==> src/rtl/dct_pkg.sv <==
// dct_pkg: shared DCT constants and the block transpose index helper
package dct_pkg;
  localparam int W_DEF = 12;
  localparam int K_DEF = 6;
  localparam int N = 2 ** (K_DEF / 2);
  localparam int BLK = 2 ** K_DEF;
  function automatic logic [31:0] transpose_idx(input logic [31:0] idx, input int k);
    logic [31:0] m;
    m = (32'd1 << (k / 2)) - 32'd1;
    return ((idx & m) << (k / 2)) | ((idx >> (k / 2)) & m);
  endfunction
endpackage

==> src/rtl/dct_tb_bank.sv <==
// dct_tb_bank: one 2^K x W register bank, sync write port, combinational read port
// ports: clk, we/waddr/wdata write port, raddr/rdata read port
module dct_tb_bank #(
  parameter int W = 12,
  parameter int K = 6
) (
  input  logic         clk,
  input  logic         we,
  input  logic [K-1:0] waddr,
  input  logic [W-1:0] wdata,
  input  logic [K-1:0] raddr,
  output logic [W-1:0] rdata
);
  logic [W-1:0] mem [2**K];
  always_ff @(posedge clk)
    if (we) mem[waddr] <= wdata;
  assign rdata = mem[raddr];
endmodule

==> src/rtl/dct_transpose_buffer.sv <==
// dct_transpose_buffer: ping-pong N x N block buffer, row-major in, column-major out
// ports: clk, reset (async active-low), flush (sync discard),
//        in_valid/in_data/in_ready write stream, out_valid/out_data/out_ready/out_idx/out_last read stream
module dct_transpose_buffer
  import dct_pkg::*;
#(
  parameter int W = W_DEF,
  parameter int K = K_DEF
) (
  input  logic         clk,
  input  logic         reset,
  input  logic         flush,
  input  logic         in_valid,
  input  logic [W-1:0] in_data,
  output logic         in_ready,
  output logic         out_valid,
  output logic [W-1:0] out_data,
  input  logic         out_ready,
  output logic [K-1:0] out_idx,
  output logic         out_last
);
  logic         wr_bank, rd_bank;
  logic [K-1:0] wr_cnt, rd_cnt, rd_addr;
  logic [1:0]   full;
  logic         acc, xfer;
  logic [W-1:0] rdata [2];
  assign in_ready  = !full[wr_bank];
  assign out_valid = full[rd_bank];
  assign out_idx   = rd_cnt;
  assign out_last  = out_valid && rd_cnt == '1;
  assign acc       = in_valid && in_ready;
  assign xfer      = out_valid && out_ready;
  assign rd_addr   = K'(transpose_idx(32'(rd_cnt), K));
  assign out_data  = rdata[rd_bank];
  for (genvar b = 0; b < 2; b++) begin : g_bank
    dct_tb_bank #(.W(W), .K(K)) u_bank (
      .clk  (clk),
      .we   (acc && !flush && wr_bank == 1'(b)),
      .waddr(wr_cnt),
      .wdata(in_data),
      .raddr(rd_addr),
      .rdata(rdata[b])
    );
  end
  // writes only target a non-full bank and reads only a full one, so the
  // set and clear below never hit the same flag in one cycle
  always_ff @(posedge clk or negedge reset) begin
    if (!reset) begin
      wr_bank <= 1'b0;
      rd_bank <= 1'b0;
      wr_cnt  <= '0;
      rd_cnt  <= '0;
      full    <= '0;
    end else if (flush) begin
      wr_bank <= 1'b0;
      rd_bank <= 1'b0;
      wr_cnt  <= '0;
      rd_cnt  <= '0;
      full    <= '0;
    end else begin
      if (acc) begin
        wr_cnt <= wr_cnt + 1'b1;
        if (wr_cnt == '1) begin
          full[wr_bank] <= 1'b1;
          wr_bank       <= !wr_bank;
        end
      end
      if (xfer) begin
        rd_cnt <= rd_cnt + 1'b1;
        if (out_last) begin
          full[rd_bank] <= 1'b0;
          rd_bank       <= !rd_bank;
        end
      end
    end
  end
endmodule
==> config.mk <==
export PLATFORM = asap7
export DESIGN_NAME = dct_transpose_buffer
export DESIGN_NICKNAME = d
export VERILOG_FILES = /design/src/rtl/dct_pkg.sv /design/src/rtl/dct_tb_bank.sv /design/src/rtl/dct_transpose_buffer.sv
export SDC_FILE = /design/constraint.sdc
export NUM_CORES = 1
export LEC_CHECK = 0
export ABC_AREA = 0
export CORE_MARGIN = 2.5
export CORE_UTILIZATION = 59
export CORNER = BC
export CTS_BUF_LIST = BUFx4_ASAP7_75t_R BUFx8_ASAP7_75t_R
export DETAILED_ROUTE_END_ITERATION = 6
export DONT_BUFFER_PORTS = 1
export PLACE_DENSITY_LB_ADDON = 0.1
export REMOVE_ABC_BUFFERS = 1
export SYNTH_ARGS = -nofsm -noshare
export SYNTH_HDL_FRONTEND = slang
export SYNTH_SLANG_ARGS = --single-unit
==> constraint.sdc <==
# times in ps, capacitances in fF
create_clock -name clk -period 310 [get_ports clk]
set_clock_uncertainty 15 [all_clocks]
set_input_delay 62 -clock clk [delete_from_list [all_inputs] [get_ports clk]]
set_output_delay 62 -clock clk [all_outputs]
set_load 2 [all_outputs]
# Word level (Yosys, flattened, before mapping)
# Memories as Yosys holds them, arrays and structs flattened.
# Index checks and enable logic that the tools add are counted.
[totals]
reg_bits = 16
latchBits = 0
mem_bits_rw = 1536
rom_bits = 0
input_bits = 17
output_inout_bits = 21
word_cells = 71
memories = 2
[classes]
addsub = 2
mul = 0
div = 0
magnitude_cmp = 5
n_eq_ne = 2
n_shift = 0
muxes = 31
bitwise_logic = 6
reduce_logical = 18
[mem_list]
columns = ["name", "depth", "word_bits", "read_ports", "rd_clocked_by_memory_dff", "write_ports", "line", "text"]
rows = [
  ["g_bank[0].u_bank.mem", 64, 12, 1, 0, 1, "dct_tb_bank.sv:14", "logic [W-1:0] mem [2**K];"],
  ["g_bank[1].u_bank.mem", 64, 12, 1, 0, 1, "dct_tb_bank.sv:14", ""],
]
[ops]
columns = ["op", "n"]
rows = [
  ["$mux W12", 3],
  ["$mux W6", 4],
  ["$mux W1", 16],
  ["$add A6 B1 Y6 const B", 2],
  ["$eq A6 B6 Y1 const B", 2],
  ["$mux W2", 6],
  ["$logic_and A1 B1 Y1", 8],
  ["$reduce_bool A2 Y1", 4],
  ["$or A6 B3 Y6", 1],
  ["$logic_not A1 Y1", 4],
  ["$lt A1 B2 Y1 const B", 2],
  ["$reduce_and A2 Y1", 2],
  ["$and A2 B2 Y2", 1],
  ["$demux W1 S1", 2],
  ["$ge A1 B1 Y1 const B", 2],
  ["$ge A2 B2 Y1 const B", 1],
  ["$not A1 Y2", 1],
  ["$not A2 Y2", 1],
  ["$or A2 B2 Y2", 1],
  ["$not A1 Y1", 1],
]

# Depth between registers and ports, before layout
# Gate-level depths: netlist (run 1).
[logic_depth]
depth_word = 12
ltp_mapped = 11
ltp_nobuf = 7

# Cells and area by module
# A second synthesis (run 1) with hierarchy kept.
[hier_totals]
hier_cells = 8295
area_unflattened_um2 = 1045.196
[by_module_without_submodules]
columns = ["module", "instances", "cells_each", "area_per_inst_um2", "seq_area_each_um2"]
rows = [
  ["dct_tb_bank", 2, 4083, 514.659, 223.949],
  ["dct_transpose_buffer", 1, 129, 15.878, 6.065],
]

# Worst setup path before layout (run 1)
# OpenSTA, ideal clock, no wires.
[synth_timing]
path_kind = "register -> output"
start = "register rd_cnt[5] (netlist: out_idx[5])"
end = "output out_data[11]"
arrival_ps = 234.2
t_required_ps = 233.0
slack_ps = -1.2
stages_incl_launch_ff = 10
path_buffers = 2
path_cell_list = "DFFASRHQNx1 > AND2x2 > BUFx2 > BUFx2 > OA211x2 > AO21x1 > OR3x1 > AO21x1 > AO33x2 > OAI21x1"
[synth_via]
elab_chain_cells = 5
word_cells_on_any_way = 6
classes_between = "mux: 3; bitwise: 1; memory: 2"
[synth_rtl]
columns = ["element", "line", "text"]
rows = [
  ["start: declaration", "dct_transpose_buffer.sv:23", "logic [K-1:0] wr_cnt, rd_cnt, rd_addr;"],
  ["start signal: assignment", "dct_transpose_buffer.sv:69", "rd_cnt <= rd_cnt + 1'b1;"],
  ["$or A6 B3 Y6 *", "dct_pkg.sv:10", "return ((idx & m) << (k / 2)) | ((idx >> (k / 2)) & m);"],
  ["$mem_v2 Z64 W12", "-", ""],
  ["$mux W12 (implied by the code) * (3 in series)", "dct_transpose_buffer.sv:34", "assign out_data = rdata[rd_bank];"],
  ["end: declaration", "dct_transpose_buffer.sv:17", "output logic [W-1:0] out_data,"],
]
# Every way passes the cells marked *; elsewhere a longest branch is shown, timed or not. The select of a mux whose other input is x is not followed.

# Worst setup path after layout (run 1)
[layout_timing]
start = "register rd_cnt[3] (netlist: out_idx[3])"
end = "output out_data[6]"
# The elaborated chain is that of the path after synthesis.

==> results.json, run 1 <==
{
  "worst-path-max-fanout": 9,
  "layout.nets": 7897,
  "n_fill_cell": 9019,
  "area.growth.synth_to_final_pct": 5.10,
  "synth_ff_type": "DFFHQNx1",
  "p_leak_nw": 771,
  "grt-ovfl-total": 0,
  "dp_hpwl_mm": 14.8,
  "gp_congestion": 0.597,
  "peakVddDrop_mv": 6.18,
  "p_per_area_nw_per_um2": 14300,
  "slew_headroom_pct": -25.3,
  "grt_pass1_wl_mm": 35.8,
  "status": "finished with violations",
  "wl_m3_mm": 11.6,
  "path_class": "register to output pin",
  "io_pins": 38,
  "diodes": 0,
  "hp-class": "primary input to register",
  "place_ws_ps": -46.5,
  "wl_per_cell_um": 2.92,
  "worstPathRequired_ps": 233,
  "critPathArrivalTime_ps": 375,
  "hold_viol_final": 0,
  "grt_max_degree": 116,
  "crit_path_start_kind": "register",
  "cts_sinks": 1552,
  "ys_types": 39,
  "setup_viol": 13,
  "dieArea_um2": 2200,
  "slew_violations": 162,
  "yosysMostFrequentCell": "AO21x1",
  "m4WireLength_mm": 2.67,
  "drc": 0,
  "synthTopCellsByArea": "DFFHQNx1 43%, AO21x1 18%, NOR2x1 13%",
  "core.rowCount": 154,
  "clk_pin_slew_worst_paths_ps": 12,
  "fin_crit_ps": 452,
  "syn_inst": 8027,
  "async_flop_share_pct": 1.03,
  "netlist.top_cell.by_area": "DFFHQNx1",
  "drtIter0Drc": 1645,
  "htree_levels": 4,
  "drt-m2-wl_mm": 9.75,
  "syn_avg_cell_area_um2": 0.129,
  "worst_setup_path_end_kind": "output pin",
  "cts_tree": "built",
  "rsz0062_at_grt": "true",
  "dpl_cell_area_um2": 1030,
  "final_core_util_pct": 62.5,
  "via_count": 70144,
  "drt-total-wl_mm": 24.6,
  "yosysSeqAreaShare_pct": 43.9,
  "stdcell_area_um2": 1090,
  "insertion_delay_ps": 85,
  "io_buffers": 0,
  "dr.pass1.iters": 4,
  "violations": "slew limit, setup timing",
  "worst_slack_ps": -142,
  "cts_buffers": 176,
  "die_h_um": 46.9,
  "worstRegToRegCells": 10,
  "synth_commonest_cells": "2175 x AO21x1, 1536 x DFFHQNx1, 1528 x NOR2x1, 639 x BUFx2, 555 x AND2x2",
  "min_period_over_period_pct": 146,
  "fp.dieW_um": 46.9,
  "coreArea_um2": 1740,
  "initial_core_util_pct": 59.5,
  "grt_usage_pct": 12.9,
  "maxCapViolations": 0,
  "synth_area_um2": 1030,
  "drive_gt1_share_pct": 23.2,
  "hold_depth": 2,
  "max_freq_ghz": 2.21,
  "clock_path_buffers": 3,
  "first_global_vias": 60103,
  "antenna_left": 0,
  "tightestPinTransition_ps": 401,
  "highest_layer": "M6",
  "whs_ps": 3.11,
  "synth_seq_cells": 1552,
  "avgViaCountPerCell": 8.35,
  "yosysTopAreaCellShare_pct": 43.3,
  "yosysWarnings": 1,
  "cts_root_buf": "BUFx8"
}
[cell type report]
| type | count | area, um2 | share of cell area [%] |
|---|---|---|---|
| multi-input combinational | 5536 | 513 | 47.2 |
| sequential | 1552 | 454 | 41.8 |
| timing repair buffer | 442 | 52.8 | 4.85 |
| clock buffer | 285 | 45.6 | 4.19 |
| tap | 386 | 11.3 | 1.04 |
| inverter | 156 | 7.30 | 0.672 |
| clock inverter | 31 | 2.10 | 0.193 |
| tie | 16 | 0.700 | 0.0644 |
[logic make-up after synthesis]
group,synth area share [%]
AO/OA/AOI/OAI,26.9
XOR/XNOR,0.0931
buffers and inverters,6.51
flip-flops,43.9
other,0.00423
AND/OR/NAND/NOR,22.6
[power breakdown]
group	internal [mW]	switching (mW)	leakage [nW]
logic	0.553	0.436	530
clock network	3.75	2.76	40.2
registers	7.81	0.187	200
[critical path, stage by stage, from the launching register on]
cell and delay, ps:
DFFASRHQNx1 52, BUFx10 27, BUFx6f 18, BUFx4 24
OR2x2 18, OA211x2 26, AO21x1 16, OR3x1 21
AO21x1 19, AO33x2 34, OAI21x1 22
[routing by layer]
metal | vias to the layer above | global-route usage, %
M1 | 26617 | -
M2 | 39004 | 32.2
M4 | 356 | 2.48
M5 | 3 | 2.26
M7 | - | 0
M6 | 0 | 0
M3 | 4164 | 25.5
[path summary, 6_finish.rpt]
| path | start | endpoint | slack [ps] |
|---|---|---|---|
| max | out_idx[3] | out_data[6] | -142 |
| min | in_data[9] | g_bank[1].u_bank.mem[62][9] | 3 |
| max reg2reg | wr_bank | g_bank[0].u_bank.mem[38][6] | 16 |
| min reg2reg | g_bank[1].u_bank.mem[63][2] | g_bank[1].u_bank.mem[63][2] | 30 |
| max in group asynchronous | reset | out_idx[2] | 243 |
| min in group asynchronous | reset | wr_cnt[4] | 16 |
[repair_timing]
action,CTS,global route
endpoints found under the setup margin,15,16
hold buffers,51,12
gates cloned,0,6
gates resized for setup,21,38
endpoints found under the hold margin,343,40
pin swaps,1,7
setup buffers,4,5
[stage by stage]
stage                     std cells  setup TNS, ps  power, mW
after global routing           8404          -1874       15.8
after global placement         8000           -484       9.05
after floorplan                7260         -60289       8.96
after CTS                      8371          -1760       15.4
final                          8404          -1695       15.5
after detailed placement       8000           -495       9.05
[registers in the layout (all words and copies together), names as in the netlist]
name / flops
out_idx: 6
wr_cnt: 6
rd_bank: 1
wr_bank: 1
full: 2
g_bank.u_bank.mem: 1536
[layout by cell type, fill, tap and decap left out, types with 7 or more instances in the layout]
| cell type | synthesis | routed |
|---|---|---|
| AO33x2 | 11 | 11 |
| INVx1 | 153 | 153 |
| AOI221x1 | 12 | 12 |
| DFFASRHQNx1 | 16 | 16 |
| AND2x4 | 32 | 36 |
| OR2x2 | 141 | 140 |
| NAND2x1 | 203 | 203 |
| AOI22x1 | 23 | 23 |
| OAI21x1 | 104 | 104 |
| BUFx12f | 1 | 14 |
| OR4x1 | 7 | 7 |
| BUFx6f | 6 | 160 |
| BUFx2 | 639 | 63 |
| INVx2 | 1 | 17 |
| BUFx8 | 0 | 226 |
| AO211x2 | 10 | 10 |
| NOR2x1 | 1528 | 1527 |
| BUFx16f | 0 | 7 |
| BUFx4f | 28 | 13 |
| DFFHQNx1 | 1536 | 1536 |
| BUFx4 | 0 | 62 |
| INVx3 | 1 | 12 |
| AO21x1 | 2175 | 2170 |
| OR3x1 | 132 | 132 |
| AO221x1 | 36 | 34 |
| OA211x2 | 202 | 202 |
| TIEHIx1 | 1 | 16 |
| OA21x2 | 124 | 124 |
| BUFx3 | 108 | 178 |
| OA33x2 | 8 | 8 |
| AND3x1 | 43 | 42 |
| AO22x1 | 173 | 173 |
| AND2x2 | 555 | 551 |
No activity file was read; power rests on OpenSTA's default activity.
==> run 2: changes to the inputs <==
--- a/config.mk
+++ b/config.mk
@@ -12,7 +12,7 @@
 export CTS_BUF_LIST = BUFx4_ASAP7_75t_R BUFx8_ASAP7_75t_R
 export DETAILED_ROUTE_END_ITERATION = 6
 export DONT_BUFFER_PORTS = 1
-export PLACE_DENSITY_LB_ADDON = 0.1
+export PLACE_DENSITY_LB_ADDON = 0.08
 export REMOVE_ABC_BUFFERS = 1
 export SYNTH_ARGS = -nofsm -noshare
 export SYNTH_HDL_FRONTEND = slang
==> results.json, run 2 (synthesis results as in run 1) <==
{
  "status": "finished with violations",
  "violations": "slew limit, setup timing",
  "layout.nets": 7927,
  "largest_reg_flops": 1536,
  "clk_pin_slew_worst_paths_ps": 12,
  "coreArea_um2": 1740,
  "layout_common_cells": "2169 x AO21x1, 1536 x DFFHQNx1, 1527 x NOR2x1, 554 x AND2x2, 233 x BUFx8",
  "cts_root_buf": "BUFx8",
  "final_common_cell": "AO21x1",
  "wl_per_cell_um": 2.94,
  "slew_violations": 188,
  "cts_sinks": 1552,
  "grt_usage_pct": 13.0,
  "drt-total-wl_mm": 24.8,
  "slew_headroom_pct": -44.9,
  "hp-class": "primary input to register",
  "top_register": "g_bank.u_bank.mem",
  "critPathArrivalTime_ps": 390,
  "p_total_mw": 15.6,
  "grt_pass1_wl_mm": 36.0,
  "dp_hpwl_mm": 14.7,
  "first_global_vias": 59879,
  "p_leak_nw": 783,
  "tightestPinTransition_ps": 464,
  "peakVddDrop_mv": 6.09,
  "drc": 0,
  "insertion_delay_ps": 86,
  "io_buffers": 0,
  "dieArea_um2": 2200,
  "via_count": 69983,
  "cts_buffers": 178,
  "worst_slack_ps": -157,
  "worst-path-max-fanout": 54,
  "initial_core_util_pct": 59.5,
  "rsz0062_at_grt": "true",
  "maxCapViolations": 0,
  "n_fill_cell": 8902,
  "crit_path_start_kind": "register",
  "fin_crit_ps": 467,
  "setup_tns_ps": -1870,
  "whs_ps": 4.23,
  "cts_tree": "built",
  "min_period_over_period_pct": 151,
  "hold_viol_final": 0,
  "diodes": 0,
  "drt-m2-wl_mm": 9.63,
  "max_freq_ghz": 2.14,
  "m4WireLength_mm": 2.76,
  "grt-ovfl-total": 0,
  "gp_congestion": 0.580,
  "area.growth.synth_to_final_pct": 5.79,
  "dr.pass1.iters": 5,
  "drtIter0Drc": 1715,
  "htree_levels": 4,
  "path_class": "register to output pin",
  "wl_m3_mm": 11.9,
  "clock_path_buffers": 3,
  "die_h_um": 46.9,
  "io_pins": 38,
  "grt_max_degree": 113,
  "worst_setup_path_end_kind": "output pin",
  "avgViaCountPerCell": 8.30,
  "drive_gt1_share_pct": 23.6,
  "r2r_setup_slack_ps": 17,
  "antenna_left": 0,
  "worstPathRequired_ps": 233,
  "fp.dieW_um": 46.9,
  "setup_viol": 14,
  "p_per_area_nw_per_um2": 14300,
  "core.rowCount": 154
}
-- run 2: changes by cell type in the layout (fill, tap and decap cells not counted), moves of 3 or more --
cell     change
INVx2        -6
INVx4        +4
AND2x4       -3
INVx3        -5
BUFx8        +7
BUFx4        +7
NAND2x2      +3
BUFx4f       -6
AND2x2       +3
BUFx12f     +12
BUFx6f      +10
NAND2x1      -3
BUFx2        +6
-- run 2: worst paths after layout --
check                                                 from                           to  cells past startpoint
max in group asynchronous                            reset                      wr_bank                      5
min in group asynchronous                            reset                    wr_cnt[3]                      5
worst min register to register  g_bank[1].u_bank.mem[7][8]   g_bank[1].u_bank.mem[7][8]                      2
worst min-delay path                            in_data[2]  g_bank[0].u_bank.mem[42][2]                      2
worst max register to register                     wr_bank  g_bank[1].u_bank.mem[63][4]                      8
worst max-delay path                            out_idx[3]                  out_data[5]                     10
-- run 2: cell type report --
cell class                 count  area, um2  share of cell area [%]
tap                          386       11.3                    1.03
multi-input combinational   5536        513                    46.9
timing repair buffer         468       58.3                    5.33
tie                           16      0.700                  0.0640
sequential                  1552        454                    41.5
clock inverter                21       1.50                   0.137
clock buffer                 299       47.5                    4.34
timing repair inverter         2      0.233                  0.0213
inverter                     156       7.32                   0.669
-- run 2: metrics by stage --
step	std cells	util, %	worst slack (ps)	cell area (um2)
finish	8436	62.9	-157	1090
global route	8436	62.9	-164	1090
CTS	8392	62.5	-149	1090
detailed placement	8001	59.2	-56.0	1030
global placement	8001	59.2	-54.6	1030
floorplan	7260	-	-3726	974
-- run 2: metal layers --
metal	global-route usage [%]	vias to the layer above	part of all wire, %
M7	0	-	0
M6	0.0111	0	0.032
M5	2.00	8	2.0
M4	3.21	374	11
M3	26.3	4061	48
M2	31.5	38861	39
M1	-	26679	-
-- run 2: worst max-delay path, stage by stage (launching register included) --
cell and delay (ps):
DFFASRHQNx1 49, BUFx10 25, BUFx12f 16, BUFx24 21, OR2x2 35, OAI21x1 6
AO21x1 19, AOI22x1 11, OA211x2 36, AO221x1 25, OAI21x1 14
-- run 2: report_power, final --
| group | internal (mW) | total (mW) | switching, mW |
|---|---|---|---|
| Combinational | 0.551 | 0.997 | 0.445 |
| Sequential | 7.81 | 8.00 | 0.187 |
| Clock | 3.89 | 6.65 | 2.76 |
-- run 2: what timing repair did --
| action | CTS | global route |
|---|---|---|
| hold buffers | 55 | 14 |
| endpoints found under the setup margin | 15 | 15 |
| gates cloned | 7 | 9 |
| pin swaps | 11 | 21 |
| resized for setup | 58 | 25 |
| endpoints found under the hold margin | 420 | 71 |
| setup buffers | 9 | 13 |
